--- src/rtl/vivaldi_poly_osc.sv ---
// N-voice time-multiplexed oscillator bank with per-voice gain, saturating mixer and valid/ready output.
// Optional noise source on wave_sel 4 when VIVALDI_NOISE_EN is defined (16-bit Galois LFSR).
module vivaldi_poly_osc #(
  parameter int NUM_VOICES = 4,
  parameter int SAMPLE_W   = 16,
  parameter int PHASE_W    = 24,
  parameter int LUT_AW     = 8,
  localparam int VW        = (NUM_VOICES > 1) ? $clog2(NUM_VOICES) : 1
) (
  input  logic                clk_i,
  input  logic                rst_ni,
  input  logic                sample_tick_i,
  input  logic                cfg_we_i,
  input  logic [VW-1:0]       cfg_voice_i,
  input  logic [1:0]          cfg_addr_i,
  input  logic [PHASE_W-1:0]  cfg_wdata_i,
  output logic [SAMPLE_W-1:0] out_data_o,
  output logic                out_valid_o,
  input  logic                out_ready_i,
  output logic                busy_o,
  output logic                overrun_o
);

  localparam int MIX_W  = SAMPLE_W + $clog2(NUM_VOICES) + 1;
  localparam int PROD_W = SAMPLE_W + 9;
  localparam int LUT_DW = SAMPLE_W - 1;
  localparam int LUT_N  = 2 ** LUT_AW;
  localparam logic signed [SAMPLE_W-1:0] S_MAX     = {1'b0, {(SAMPLE_W-1){1'b1}}};
  localparam logic signed [SAMPLE_W-1:0] S_MIN     = {1'b1, {(SAMPLE_W-1){1'b0}}};
  localparam logic signed [SAMPLE_W-1:0] S_NEG_MAX = {1'b1, {(SAMPLE_W-2){1'b0}}, 1'b1};
  localparam logic signed [MIX_W-1:0]    MIX_MAX   = MIX_W'(S_MAX);
  localparam logic signed [MIX_W-1:0]    MIX_MIN   = MIX_W'(S_MIN);

  typedef enum logic [1:0] {IDLE = 2'd0, ACCUM = 2'd1, OUT = 2'd2} state_t;

  state_t                      state_r, state_nxt_s;
  logic [VW-1:0]               voice_r;
  logic [PHASE_W-1:0]          phase_r [NUM_VOICES];
  logic [PHASE_W-1:0]          inc_r   [NUM_VOICES];
  logic [2:0]                  sel_r   [NUM_VOICES];
  logic [7:0]                  gain_r  [NUM_VOICES];
  logic signed [MIX_W-1:0]     mix_r;
  logic signed [SAMPLE_W-1:0]  out_data_r;
  logic                        out_valid_r, overrun_r;

  logic                        frame_start_s, accum_en_s, out_load_s, out_done_s, overrun_s;
  logic                        last_voice_s, cfg_hit_s;
  logic [SAMPLE_W:0]           ph_top_s;
  logic [2:0]                  cur_sel_s;
  logic [7:0]                  cur_gain_s, gain_eff_s;
  logic [1:0]                  quad_s;
  logic [LUT_AW-1:0]           lut_addr_s;
  logic [LUT_DW-1:0]           lut_s [LUT_N];
  logic signed [SAMPLE_W-1:0]  mag_s, sine_s, tri_s, wave_s;
  logic [SAMPLE_W-1:0]         tri_u_s;
  logic signed [PROD_W-1:0]    prod_s;
  logic signed [MIX_W-1:0]     voice_ext_s, mix_sum_s;
  logic signed [SAMPLE_W-1:0]  sat_s;

  // Quarter-wave sine table, sampled at bin centres so the mirrored quadrants stay symmetric
  for (genvar i = 0; i < LUT_N; i++) begin : g_lut
    localparam int LV = $rtoi(real'(S_MAX) * $sin(3.141592653589793 * (real'(i) + 0.5)
                              / (2.0 * real'(LUT_N))) + 0.5);
    assign lut_s[i] = LUT_DW'(LV);
  end

  assign last_voice_s = (voice_r == VW'(NUM_VOICES - 1));
  assign cfg_hit_s    = cfg_we_i && (int'(cfg_voice_i) < NUM_VOICES);
  assign ph_top_s     = phase_r[voice_r][PHASE_W-1 -: SAMPLE_W+1];
  assign cur_sel_s    = sel_r[voice_r];
  assign cur_gain_s   = gain_r[voice_r];

  // state register
  always_ff @(posedge clk_i or negedge rst_ni) begin
    if (!rst_ni) state_r <= IDLE;
    else         state_r <= state_nxt_s;
  end

  // next-state logic
  always_comb begin
    state_nxt_s = state_r;
    case (state_r)
      IDLE:    if (sample_tick_i) state_nxt_s = ACCUM; else state_nxt_s = IDLE;
      ACCUM:   if (last_voice_s)  state_nxt_s = OUT;   else state_nxt_s = ACCUM;
      OUT:     if (out_ready_i)   state_nxt_s = IDLE;  else state_nxt_s = OUT;
      default: state_nxt_s = IDLE;
    endcase
  end

  // datapath strobes decoded from the current state
  always_comb begin
    frame_start_s = 1'b0;
    accum_en_s    = 1'b0;
    out_load_s    = 1'b0;
    out_done_s    = 1'b0;
    overrun_s     = sample_tick_i && (state_r != IDLE);
    case (state_r)
      IDLE:    frame_start_s = sample_tick_i;
      ACCUM:   begin accum_en_s = 1'b1; out_load_s = last_voice_s; end
      OUT:     out_done_s = out_ready_i;
      default: frame_start_s = 1'b0;
    endcase
  end

`ifdef VIVALDI_NOISE_EN
  logic [15:0] lfsr_r;
  // noise source steps once per voice evaluation
  always_ff @(posedge clk_i or negedge rst_ni) begin
    if (!rst_ni)         lfsr_r <= 16'hACE1;
    else if (accum_en_s) lfsr_r <= {1'b0, lfsr_r[15:1]} ^ (lfsr_r[0] ? 16'hD008 : 16'h0000);
    else                 lfsr_r <= lfsr_r;
  end
`endif

  // waveform generation for the voice currently being evaluated
  always_comb begin
    quad_s     = ph_top_s[SAMPLE_W -: 2];
    lut_addr_s = quad_s[0] ? ~ph_top_s[SAMPLE_W-2 -: LUT_AW] : ph_top_s[SAMPLE_W-2 -: LUT_AW];
    mag_s      = {1'b0, lut_s[lut_addr_s]};
    sine_s     = quad_s[1] ? -mag_s : mag_s;
    tri_u_s    = ph_top_s[SAMPLE_W] ? ~ph_top_s[SAMPLE_W-1:0] : ph_top_s[SAMPLE_W-1:0];
    tri_s      = (tri_u_s == {SAMPLE_W{1'b1}}) ? S_MAX : tri_u_s - S_MAX;
    case (cur_sel_s)
      3'd0:    wave_s = sine_s;
      3'd1:    wave_s = ph_top_s[SAMPLE_W] ? S_NEG_MAX : S_MAX;
      3'd2:    wave_s = tri_s;
      3'd3:    wave_s = {~ph_top_s[SAMPLE_W], ph_top_s[SAMPLE_W-1 -: SAMPLE_W-1]};
`ifdef VIVALDI_NOISE_EN
      3'd4:    wave_s = SAMPLE_W'(signed'(lfsr_r));
`endif
      default: wave_s = '0;
    endcase
  end

  // gain scaling and saturating mix
  always_comb begin
    gain_eff_s  = (cur_gain_s > 8'd128) ? 8'd128 : cur_gain_s;
    prod_s      = PROD_W'(wave_s) * PROD_W'($signed({1'b0, gain_eff_s}));
    voice_ext_s = MIX_W'(prod_s >>> 3'd7);
    mix_sum_s   = mix_r + voice_ext_s;
    if (mix_sum_s > MIX_MAX)      sat_s = S_MAX;
    else if (mix_sum_s < MIX_MIN) sat_s = S_MIN;
    else                          sat_s = mix_sum_s[SAMPLE_W-1:0];
  end

  // per-voice config and phase; a phase_clear lands after the increment so it wins
  always_ff @(posedge clk_i or negedge rst_ni) begin
    if (!rst_ni) begin
      for (int i = 0; i < NUM_VOICES; i++) begin
        phase_r[i] <= '0;
        inc_r[i]   <= '0;
        sel_r[i]   <= 3'd0;
        gain_r[i]  <= 8'd0;
      end
    end else begin
      if (accum_en_s) phase_r[voice_r] <= phase_r[voice_r] + inc_r[voice_r];
      if (cfg_hit_s) begin
        case (cfg_addr_i)
          2'd0:    inc_r[cfg_voice_i]   <= cfg_wdata_i;
          2'd1:    sel_r[cfg_voice_i]   <= cfg_wdata_i[2:0];
          2'd2:    gain_r[cfg_voice_i]  <= cfg_wdata_i[7:0];
          default: phase_r[cfg_voice_i] <= '0;
        endcase
      end
    end
  end

  // frame accumulation and output register
  always_ff @(posedge clk_i or negedge rst_ni) begin
    if (!rst_ni) begin
      voice_r     <= '0;
      mix_r       <= '0;
      out_data_r  <= '0;
      out_valid_r <= 1'b0;
      overrun_r   <= 1'b0;
    end else begin
      overrun_r <= overrun_s;
      if (frame_start_s) begin
        voice_r <= '0;
        mix_r   <= '0;
      end else if (accum_en_s) begin
        voice_r <= voice_r + VW'(1'b1);
        mix_r   <= mix_sum_s;
      end
      if (out_load_s) begin
        out_data_r  <= sat_s;
        out_valid_r <= 1'b1;
      end else if (out_done_s) begin
        out_valid_r <= 1'b0;
      end
    end
  end

  assign out_data_o  = out_data_r;
  assign out_valid_o = out_valid_r;
  assign busy_o      = (state_r != IDLE);
  assign overrun_o   = overrun_r;

endmodule

--- config.mk ---
export PLATFORM = asap7
export DESIGN_NAME = vivaldi_poly_osc
export DESIGN_NICKNAME = d
export VERILOG_FILES = /design/src/rtl/vivaldi_poly_osc.sv
export SDC_FILE = /design/constraint.sdc
export NUM_CORES = 1
export LEC_CHECK = 0
export BUFFER_PORTS_ARGS = -buffer_cell BUFx2_ASAP7_75t_R
export CAP_MARGIN = 25
export CORE_MARGIN = 2.5
export CORE_UTILIZATION = 40
export CORNER = BC
export CTS_CLUSTER_DIAMETER = 30
export DETAILED_ROUTE_END_ITERATION = 8
export MAX_ROUTING_LAYER = M5
export PLACE_DENSITY = 0.67
export SYNTH_ARGS = -nofsm -noshare
export SYNTH_HDL_FRONTEND = slang
export SYNTH_SLANG_ARGS = --single-unit
--- constraint.sdc ---
# times in ps, capacitances in fF
create_clock -name clk_i -period 2120 [get_ports clk_i]
set_input_delay 212 -clock clk_i [delete_from_list [all_inputs] [get_ports clk_i]]
set_output_delay 212 -clock clk_i [all_outputs]
set_load 1 [all_outputs]
=== Word-level counts from Yosys, hierarchy flattened ===
Memories as Yosys holds them, arrays and structs flattened.
Cells that the tools add are included.

* Word-level logic and storage cells: 119
* Output and inout bits: 19
* Bits in read-only memories: 3840
* Bits of input ports: 33
* Memories: 1
* Register bits after elaboration: 277

* Add/sub/neg operators: 5
* Mux-type cells: 52
* $lt $le $gt $ge: 8
* Reductions and logical operators: 13
* Equal/unequal tests: 9
* Bitwise operators: 8
* $mul: 1

{| class="wikitable"
|+ Memories
! name !! depth !! bits a word !! rd ports !! clocked after memory_dff !! write ports !! line !! RTL
|-
| (name not given) || 256 || 15 || 1 || 0 || 0 || 119 || <nowiki>mag_s = {1'b0, lut_s[lut_addr_s]};</nowiki>
|}

{| class="wikitable"
|+ Operators with widths
! kind !! count
|-
| $mux 96 || 3
|-
| $bwmux 96 || 2
|-
| $mux 24 || 6
|-
| $and 96x96->96 || 1
|-
| $bmux 24 s2 || 2
|-
| $demux 24 s2 || 2
|-
| $mux 16 || 6
|-
| $not 96->96 || 1
|-
| $pmux 16 s4 || 1
|-
| $mux 8 || 5
|-
| $mux 19 || 2
|-
| $bwmux 32 || 1
|-
| $mux 15 || 2
|-
| $mul 16x9->25 || 1
|-
| $add 24x24->24 || 1
|-
| $add 19x18->19 || 1
|-
| $gt 19x16->1 const B || 1
|-
| $lt 19x16->1 const B || 1
|-
| $bmux 8 s2 || 1
|-
| $demux 8 s2 || 1
|-
| $eq 16x16->1 const B || 1
|-
| $neg 15->16 || 1
|-
| $not 16->16 || 1
|-
| $sub 16x15->16 const B || 1
|-
| 26 further kinds || 51
|}

=== Logic depth before layout (Yosys ltp) ===
Gate-level depths: netlist of run 1.

* Depth in word-level cells: 18
* Gate-level depth with buffers: 55
* Depth with buffers taken out: 49

=== Worst setup path after synthesis of run 1 ===
OpenSTA, ideal clock, no wires.

* Path kind: flip-flop to flip-flop
* From: register voice_r[0]
* To: register out_data_r[10], in the netlist out_data_o[10]
* Data required time: 2105.3 ps
* Cell stages (with the launch flop): 56
* Slack: 905.3 ps
* Clock period less this slack: 1214.7 ps
* Library setup time: 14.7 ps
* Path buffers: 6
* Arrival: 1200.0 ps
* Cell sequence: DFFASRHQNx1 BUFx3 AND2x2 AO211x2 BUFx2 AND2x2 BUFx2 BUFx2 AND2x2 OR2x2 AO21x1 AO32x1 NAND2x1 AND4x1 OAI21x1 OA211x2 AO21x1 OR2x2 (+20 left out) INVx1 FAx1 AND2x2 OA211x2 OR3x1 OR3x1 OA211x2 OR4x1 OAI21x1 AOI221x1 OR4x1 AO221x1 NAND3x1 OR2x2 BUFx3 BUFx2 AND3x1 OA31x2

* Word-level cells in the longest chain between the ends: 18
* Elaborated cells on any way between the ends: 40
* Those cells by class: add/sub (3); mul (1); order compare (3); eq/ne (5); mux (21); bitwise (5); reduce/logical (1); memory (1)

{| class="wikitable"
|+ RTL lines
! what !! line !! RTL
|-
| start, declared || 37 || <nowiki>logic [VW-1:0] voice_r;</nowiki>
|-
| start signal, assigned || 182 || <nowiki>voice_r <= voice_r + VW'(1'b1);</nowiki>
|-
| $not 2->3 (not written as such) || 69, 70, 71 ||
|-
| $bmux 24 s2 || 69 || <nowiki>assign ph_top_s = phase_r[voice_r][PHASE_W-1 -: SAMPLE_W+1];</nowiki>
|-
| $mux 24 (not written as such) (2 in a row) || 69 ||
|-
| $not 8->8 || 118 || <nowiki>lut_addr_s = quad_s[0] ? ~ph_top_s[SAMPLE_W-2 -: LUT_AW] : ph_top_s[SAMPLE_W-2 -: LUT_AW];</nowiki>
|-
| $mux 8 || 118 ||
|-
| $not 8->9 (not written as such) || 119 ||
|-
| $mem_v2 256x15 || -- ||
|-
| $mux 15 (not written as such) (2 in a row) || 119 ||
|-
| $neg 15->16 || 120 || <nowiki>sine_s = quad_s[1] ? -mag_s : mag_s;</nowiki>
|-
| $mux 16 || 120 ||
|-
| $pmux 16 s4 || 123 || <nowiki>case (cur_sel_s)</nowiki>
|-
| $mul 16x9->25 || 138 || <nowiki>prod_s = PROD_W'(wave_s) * PROD_W'($signed({1'b0, gain_eff_s}));</nowiki>
|-
| $add 19x18->19 || 140 || <nowiki>mix_sum_s = mix_r + voice_ext_s;</nowiki>
|-
| $lt 19x16->1 || 142 || <nowiki>else if (mix_sum_s < MIX_MIN) sat_s = S_MIN;</nowiki>
|-
| $mux 16 || 142 ||
|-
| $mux 16 || 141 || <nowiki>if (mix_sum_s > MIX_MAX) sat_s = S_MAX;</nowiki>
|-
| end signal, assigned || 186 || <nowiki>out_data_r <= sat_s;</nowiki>
|-
| end, declared || 43 || <nowiki>logic signed [SAMPLE_W-1:0] out_data_r;</nowiki>
|}

Several ways; a longest one is shown, not always the timed one. The select of a mux whose other input is x is not followed.
A chain may end at the register's enable or synchronous reset.

=== Worst setup path in the final report of run 1 ===
* From: register voice_r[1]
* To: register out_data_r[9], in the netlist out_data_o[9]

Same word-level chain as after synthesis.

==> metrics.txt, run 1 <==
Initial DRC Count=1348; critical path class=flop to flop; vias=35030; TritonCTS clock tree=done; Clock Tree Root=BUFx8; Clock Sink Count=277; clock latency on the worst-skew pair=72 ps; Core Footprint=1092 sq um; Final GP Congestion=0.6981; Fill cells=5396; Worst Setup SP=voice_r[1]; post-synth top area share=23.76%; worst reg-to-reg setup slack=686 ps; Layout Skew=9.621 ps; Post-CTS Setup Repair Bufs=0; Syn Area/Cell=0.1237 sq um; Rel. slew slack=12.39%; cts hold-fix bufs=0; worst hold path type=flop to flop; DP Wirelength=7758 um; TNS Setup=0 ps; CTS buffer count=17; share of cells above drive strength 1=32.09%; Final Net Count=3735; DR WL/cell=2.943 um; synth warn=1; final wirelength=11590 um; Critical Path RT=2172 ps; cells after synthesis=3572; Synth area leaders=DFFASRHQNx1 (24%), AO21x1 (8.9%), OA211x2 (7.2%); status=completed; DR DRC count=0; starting density of the core=40.46%; count of cell types in the netlist=52; hold depth=1; Die Span X=38.24 um; Die Span Y=38.24 um; CP bufs+invs=8; GRT Util Overall=11.72%; Worst path max stage delay=59 ps; P&R area growth vs syn=2.464%; Via density=8.893; antenna cells=0; RSZ-0062 raised after global routing=no; fmax=697.3 MHz; Final Cycle Share=67.65%; most used cell, CP=FAx1; crit path to=out_data_o[9]; # IOs=52; r2r startpoint=voice_r[1]; CP arrival=1487 ps; ys flop type=DFFASRHQNx1; sequential cell area=105.0 sq um; CP Max Fanout=65; cell area after synthesis=441.9 sq um; Synth async-reset ratio=100.0%; Final Hold Viols=0; grt total ovfl=0; Worst setup EP type=flop; vias in the first global route=30043; final setup violation count=0; IO Port Bufs=51; r2r endpoint=out_data_o[9]; die area=1462 sq um; num rows=122; Max Buffers Root-to-Sink=3; CP delay by family, top=simple AND/OR/NAND/NOR gates; #FFs+latches synth=277; Max-Cap Viols=0; Stages on worst setup path=50; Synth area leader=DFFASRHQNx1; Period minus WS final=1434 ps; worst-margin pin slew=280.3 ps; Post-CTS Resized=0; post-route ant nets=0; pin count of the biggest net entering global routing=137; Final Util=41.46%; clock slew at reported path FFs=16 ps; area occupied by multi-input gates=300.9 sq um; H-tree depth=1; Slew Viols, Final=0; sequential fraction of the synthesis area=23.76%; critical path launch point type=flop; 1st-pass router iterations=5; first-pass GRT wire length=17320 um; Crit-path slowest cell=BUFx3; r2r worst-path depth=50
[how the worst min path moves through the flow]
stage / startpoint / to / slack, ps
CTS: gain_r[23] / gain_r[23] / 41
global route: gain_r[23] / gain_r[23] / 42
detailed placement: gain_r[23] / gain_r[23] / 41
global placement: gain_r[23] / gain_r[23] / 41
finish: gain_r[23] / gain_r[23] / 41
floorplan: out_valid_o / out_valid_o / 39
[through the flow]
step	cells	instance area [sq um]	hold slack (ps)	setup WS [ps]
after floorplan	3848	454.0	39.44	905.3
after global placement	3905	444.7	40.80	719.6
after detailed placement	3908	445.5	40.94	705.2
after CTS	3937	452.3	41.11	699.5
after global routing	3939	452.8	42.44	641.0
final	3939	452.8	40.93	685.8
[Yosys cell counts, types with 7 or more instances]
cell type,number
AO21x1,452
NAND2x1,300
BUFx2,292
DFFASRHQNx1,277
OA211x2,273
INVx1,270
NOR2x1,203
AND2x2,198
OA21x2,158
XNOR2x2,118
AND3x1,99
OR3x1,91
OR2x2,85
FAx1,79
MAJx2,79
AO32x1,76
AO221x1,71
XOR2x2,60
AO22x1,41
OAI21x1,37
AO211x2,34
OR4x1,33
AOI21x1,30
AND4x1,27
AOI211x1,27
AOI22x1,27
OA31x2,23
BUFx3,22
AOI221x1,14
OR5x1,13
NAND3x1,10
AO222x2,7
[flip-flops by register name, summed over array words and instances, names as in the netlist]
| register | count |
|---|---|
| gain_r | 32 |
| inc_r | 96 |
| mix_r | 19 |
| out_data_o | 16 |
| out_valid_o | 1 |
| overrun_o | 1 |
| phase_r | 96 |
| sel_r | 12 |
| state_r | 2 |
| voice_r | 2 |
[final cells by class]
class                      count  area share, %
tap                          306          1.971
tie                          277          2.676
inverter                     272          2.637
sequential                   277          23.19
multi-input combinational   2701          66.45
clock inverter                 8         0.3252
timing repair buffer          77          1.578
clock buffer                  21          1.172
[layout by cell type (no fill, tap or decap), types with 13 or more instances in the layout]
cell type	instances
BUFx16f	15
AO32x1	76
AO22x1	41
XOR2x2	60
AOI22x1	27
INVx1	270
NAND2x1	298
TIEHIx1	277
AOI211x1	27
AO211x2	34
AND4x1	27
OA31x2	23
AND3x1	99
AO221x1	71
BUFx2	54
MAJx2	79
AO21x1	452
OR5x1	13
AOI221x1	14
XNOR2x2	118
OR4x1	33
OAI21x1	37
OA211x2	273
AOI21x1	30
OR2x2	85
OR3x1	91
DFFASRHQNx1	277
FAx1	79
AND2x2	198
BUFx3	18
OA21x2	158
NOR2x1	203
[metal layers]
| metal | up-vias | wire length (um) | share of wire, % | global-route usage, % |
|---|---|---|---|---|
| M4 | 327 | 1692 | 15 | 2.838 |
| M5 | 0 | 354 | 3.1 | 1.548 |
| M3 | 3089 | 5540 | 48 | 18.20 |
| M2 | 19258 | 4002 | 35 | 21.09 |
| M7 | - | 0 | 0 | - |
| M1 | 12356 | - | - | - |
| M6 | 0 | 0 | 0 | - |
[cells by family after synthesis]
group           synth area share [%]
other cells                 0.009898
simple gates                   21.76
buf+inv                        8.166
flops                          23.76
xor+xnor                       6.500
compound gates                 33.81
fa+ha+maj                      5.995
Power of run 1 is not shown: default switching activity piles up to over one toggle a cycle in this logic, so the estimate is an artifact.
==> run 2, diff against run 1 <==
- PLACE_DENSITY: 0.67 -> 0.69
- clock period: 2120 -> 1280 ps (I/O delays scaled with it)
==> run 2 against run 1 <==
  * Global-route usage is 0.29 points higher
  * Worst hold slack better by 0.42 ps
  * Critical path depth is 2 lower
  * Wire length is 4.5% higher
  * Final area is 3.4% higher
  * Maximum frequency is 14% higher
  * Critical path type unchanged
  * Critical endpoint is now out_data_o[3]
  * Largest cell class unchanged
  * Highest routed layer unchanged
==> metrics.txt, run 2 (same netlist as run 1, synthesis figures left out) <==
status=completed (unchanged); starting density of the core=40.46% (unchanged); die area=1462 sq um (unchanged); Slew Viols, Final=0 (unchanged); CP Max Fanout=48 (was 65); antenna cells=0 (unchanged); fmax=797.0 MHz (was 697.3 MHz); CP bufs+invs=7 (was 8); P&R area growth vs syn=5.972% (was 2.464%); most used cell, CP=FAx1 (unchanged); CP delay by family, top=compound AO/OA/AOI/OAI gates (was simple AND/OR/NAND/NOR gates); critical path class=flop to flop (unchanged); r2r worst-path depth=48 (was 50); DP Wirelength=8282 um (was 7758 um); vias=36362 (was 35030); first-pass GRT wire length=17790 um (was 17320 um); clock latency on the worst-skew pair=73 ps (was 72 ps); Final Net Count=3880 (was 3735); TritonCTS clock tree=done (unchanged); hold depth=1 (unchanged); non-filler cells, final=4084 (was 3939); Worst path max stage delay=55 ps (was 59 ps); CP arrival=1307 ps (was 1487 ps); Die Span X=38.24 um (unchanged); Initial DRC Count=1387 (was 1348); Core Footprint=1092 sq um (unchanged); post-route ant nets=0 (unchanged); Final Hold Viols=0 (unchanged); Layout Skew=9.976 ps (was 9.621 ps); Clock Sink Count=277 (unchanged); clock slew at reported path FFs=16 ps (about the same); Die Span Y=38.24 um (unchanged); cts hold-fix bufs=0 (unchanged); CTS buffer count=16 (was 17); Clock Tree Root=BUFx8 (unchanged); commonest non-fill, non-tap cells in the layout=AO21x1 (450), NAND2x1 (296), DFFASRHQNx1 (277), TIEHIx1 (277), OA211x2 (276) (was AO21x1 (452), NAND2x1 (298), DFFASRHQNx1 (277), TIEHIx1 (277), OA211x2 (273)); share of cells above drive strength 1=34.83% (was 32.09%); vias in the first global route=30283 (was 30043); num rows=122 (unchanged); worst-margin pin slew=297.2 ps (was 280.3 ps); final wirelength=12120 um (was 11590 um); TNS Setup=0 ps (unchanged); placed insts=3993 (was 3908); commonest non-fill, non-tap cell in the layout=AO21x1 (unchanged); # IOs=52 (unchanged); Final Cycle Share=98.03% (was 67.65%); post-route cell area=468.3 sq um (was 452.8 sq um); Crit-path slowest cell=DFFASRHQNx1 (was BUFx3); Via density=8.904 (was 8.893); H-tree depth=1 (unchanged); Critical Path RT=1332 ps (was 2172 ps); Worst setup EP type=flop (unchanged); DP Area=453.9 sq um (was 445.5 sq um); critical path launch point type=flop (unchanged); grt total ovfl=0 (unchanged); GRT Util Overall=12.01% (was 11.72%); Max-Cap Viols=0 (unchanged); worst hold path type=flop to flop (unchanged); final setup violation count=0 (unchanged); largest registers=inc_r (96), phase_r (96), gain_r (32) (unchanged); Period minus WS final=1255 ps (was 1434 ps); DR WL/cell=2.966 um (was 2.943 um); IO Port Bufs=51 (unchanged); pin count of the biggest net entering global routing=119 (was 137); DR DRC count=0 (unchanged); Rel. slew slack=7.121% (was 12.39%); 1st-pass router iterations=5 (unchanged); Hold WS=41.35 ps (was 40.93 ps); Stages on worst setup path=48 (was 50); Final GP Congestion=0.7567 (was 0.6981); Max Buffers Root-to-Sink=3 (unchanged)
[run 2: metal layers]
metal  GRT usage (%)  vias to the layer above  part of all wire (%)  wire length [um]
M1                 -                    12668                     -                 -
M5             1.207                        0                   2.7               322
M3             18.44                     3532                    47              5717
M4             2.755                      349                    16              1931
M2             22.35                    19813                    34              4144
M7                 -                        -                     0                 0
M6                 -                        0                     0                 0
[run 2: worst paths after layout]
kind / from / to / slack [ps]
max: voice_r[0] / out_data_o[3] / 25
min: gain_r[23] / gain_r[23] / 41
max reg2reg: voice_r[0] / out_data_o[3] / 25
min reg2reg: gain_r[23] / gain_r[23] / 41
max in group asynchronous: rst_ni / out_data_o[5] / 952
min in group asynchronous: rst_ni / inc_r[3] / 60
[run 2: per-stage QoR]
| stage | util, % | setup WS [ps] |
|---|---|---|
| global placement | 41.52 | 16.50 |
| CTS | 42.20 | 4.794 |
| global route | 42.88 | -0.6389 |
| detailed placement | 41.56 | 3.556 |
| finish | 42.88 | 25.23 |
| floorplan | - | 65.31 |
[run 2: what timing repair did]
item                       4_1_cts  5_1_grt
pin swaps                        4       20
gates resized for setup          0       19
setup endpoints to repair       13       16
gates cloned                     2        8
setup buffers                    2       51
[run 2: area by class of cell]
cell class	count	area (sq um)
fillers	5331	623.8
inverters	272	11.96
tie cells	277	12.12
multi-input cells	2711	303.4
well taps	306	8.923
clock buffers	21	5.628
repair buffers	213	20.35
clock inverters	7	0.9185
flip-flops and latches	277	105.0
Power of run 2 is left out for the same reason.
==> run 3, diff against run 2 <==
- CORE_MARGIN: 2.5 -> 2
- PLACE_DENSITY: 0.69 -> 0.67
- clock period: 1280 -> 1402 ps (I/O delays scaled with it)
==> run 3 against run 2 <==
  * Count of clock-buffer cells in the layout grew 2
  * Utilization shrank 1.2 points
  * Wire length shrank 2.7%
  * Highest routed layer unchanged
  * Critical path type unchanged
  * Worst hold slack lost 0.40 ps
  * Sequential share of layout area grew 0.62 points
  * Critical path depth grew 1
  * Largest cell class unchanged
==> metrics.txt, run 3 (same netlist as run 1, synthesis figures left out) <==
status=completed (unchanged); critical path class=flop to flop (unchanged); Slew Viols, Final=0 (unchanged); Max-Cap Viols=0 (unchanged); Clock Tree Root=BUFx8 (unchanged); cts hold-fix bufs=0 (unchanged); pin count of the biggest net entering global routing=114 (was 119); CTS buffer count=17 (was 16); TritonCTS clock tree=done (unchanged); DP Wirelength=8004 um (was 8282 um); CP Max Fanout=92 (was 48); DR WL/cell=2.969 um (was 2.966 um); post-route cell area=455.7 sq um (was 468.3 sq um); share of cells above drive strength 1=32.71% (was 34.83%); worst hold path type=flop to flop (unchanged); grt total ovfl=0 (unchanged); starting density of the core=40.46% (unchanged); largest registers=inc_r (96), phase_r (96), gain_r (32) (unchanged); Rel. slew slack=26.73% (was 7.121%); Die Span Y=37.24 um (was 38.24 um); Critical Path RT=1455 ps (was 1332 ps); Final Net Count=3768 (was 3880); H-tree depth=1 (unchanged); Final Hold Viols=0 (unchanged); clock latency on the worst-skew pair=73 ps (about the same); GRT Util Overall=12.57% (was 12.01%); Initial DRC Count=1390 (was 1387); worst reg-to-reg setup slack=39 ps (was 25 ps); critical path launch point type=flop (unchanged); IO Port Bufs=51 (unchanged); Post-CTS Setup Repair Bufs=0 (was 2); Layout Skew=9.599 ps (was 9.976 ps); antenna cells=0 (unchanged); wire length on M2=4094 um (was 4144 um); DR WL M3=5527 um (was 5717 um); RSZ-0062 raised after global routing=no; Die Span X=37.24 um (was 38.24 um); P&R area growth vs syn=3.128% (was 5.972%); Core Footprint=1092 sq um (unchanged); final wirelength=11790 um (was 12120 um); Final WS setup=38.64 ps (was 25.23 ps); vias=35509 (was 36362); Final Cycle Share=97.24% (was 98.03%); commonest non-fill, non-tap cell in the layout=AO21x1 (unchanged); final setup violation count=0 (unchanged); die area=1387 sq um (was 1462 sq um); first-pass GRT wire length=17540 um (was 17790 um); routed wl M4=1841 um (was 1931 um); post-route ant nets=0 (unchanged); fmax=733.5 MHz (was 797.0 MHz); Via density=8.940 (was 8.904); clock slew at reported path FFs=14 ps (was 16 ps); num rows=122 (unchanged); most used cell, CP=FAx1 (unchanged); # IOs=52 (unchanged); DR DRC count=0 (unchanged); Max Buffers Root-to-Sink=3 (unchanged); Post-CTS Resized=0 (unchanged); commonest non-fill, non-tap cells in the layout=AO21x1 (452), NAND2x1 (298), DFFASRHQNx1 (277), TIEHIx1 (277), OA211x2 (273) (was AO21x1 (450), NAND2x1 (296), DFFASRHQNx1 (277), TIEHIx1 (277), OA211x2 (276)); Final GP Congestion=0.7280 (was 0.7567); 1st-pass router iterations=6 (was 5); Hold WS=40.95 ps (was 41.35 ps); DP Area=448.9 sq um (was 453.9 sq um); Worst setup EP type=flop (unchanged); CP arrival=1417 ps (was 1307 ps); TNS Setup=0 ps (unchanged); Crit-path slowest cell=FAx1 (was DFFASRHQNx1); worst-margin pin slew=234.5 ps (was 297.2 ps); vias in the first global route=30260 (was 30283); Worst path max stage delay=55 ps (about the same); Clock Sink Count=277 (unchanged); Place WS=73.20 ps (was 3.556 ps); Period minus WS final=1363 ps (was 1255 ps)
==> run 3: cell types whose count changed in the layout (fill, tap and decap cells not counted), moves of 4 or more <==
cell	before	now
AND2x2	191	198
AND2x4	8	1
AO211x2	39	34
BUFx2	50	55
BUFx3	123	45
BUFx6f	35	11
BUFx8	7	3
==> run 3: critical path, delay by kind of cell (launching register included) <==
kind / cells / cell delay [ps]
AND/OR/NAND/NOR: 19 / 435
AO/OA/AOI/OAI: 14 / 379
adder cells (fa/ha/maj): 6 / 194
buffers and inverters: 7 / 116
XOR/XNOR: 3 / 81
flip-flops: 1 / 49
==> run 3: worst paths after layout <==
kind                            startpoint       endpoint  cells past startpoint
worst max-delay path            voice_r[1]  out_data_o[5]                     49
worst min-delay path            gain_r[23]     gain_r[23]                      1
worst max register to register  voice_r[1]  out_data_o[5]                     49
worst min register to register  gain_r[23]     gain_r[23]                      1
max in group asynchronous           rst_ni      mix_r[11]                      3
min in group asynchronous           rst_ni      inc_r[26]                      1
==> run 3: per-layer routing <==
metal	up-vias	global-route usage, %	part of all wire (%)
M5	0	1.470	2.8
M4	357	3.144	16
M3	3269	19.19	47
M6	0	-	0
M2	19461	23.22	35
M7	-	-	0
M1	12422	-	-
==> run 3: final cells by class <==
cell class | instances | area (sq um)
Fill cell | 5506 | 636.4
Multi-Input combinational cell | 2701 | 300.9
Sequential cell | 277 | 105.0
Tie cell | 277 | 12.12
Inverter | 272 | 11.94
Timing Repair Buffer | 110 | 10.03
Tap cell | 306 | 8.923
Clock buffer | 23 | 5.613
Clock inverter | 6 | 1.210
==> run 3: stage by stage <==
stage	util, %	std cells
6_report	41.73	3972
3_3_place_gp	41.04	3940
4_1_cts	41.73	3972
2_1_floorplan	-	3848
3_5_place_dp	41.10	3943
5_1_grt	41.73	3972
Power of run 3 is left out for the same reason.
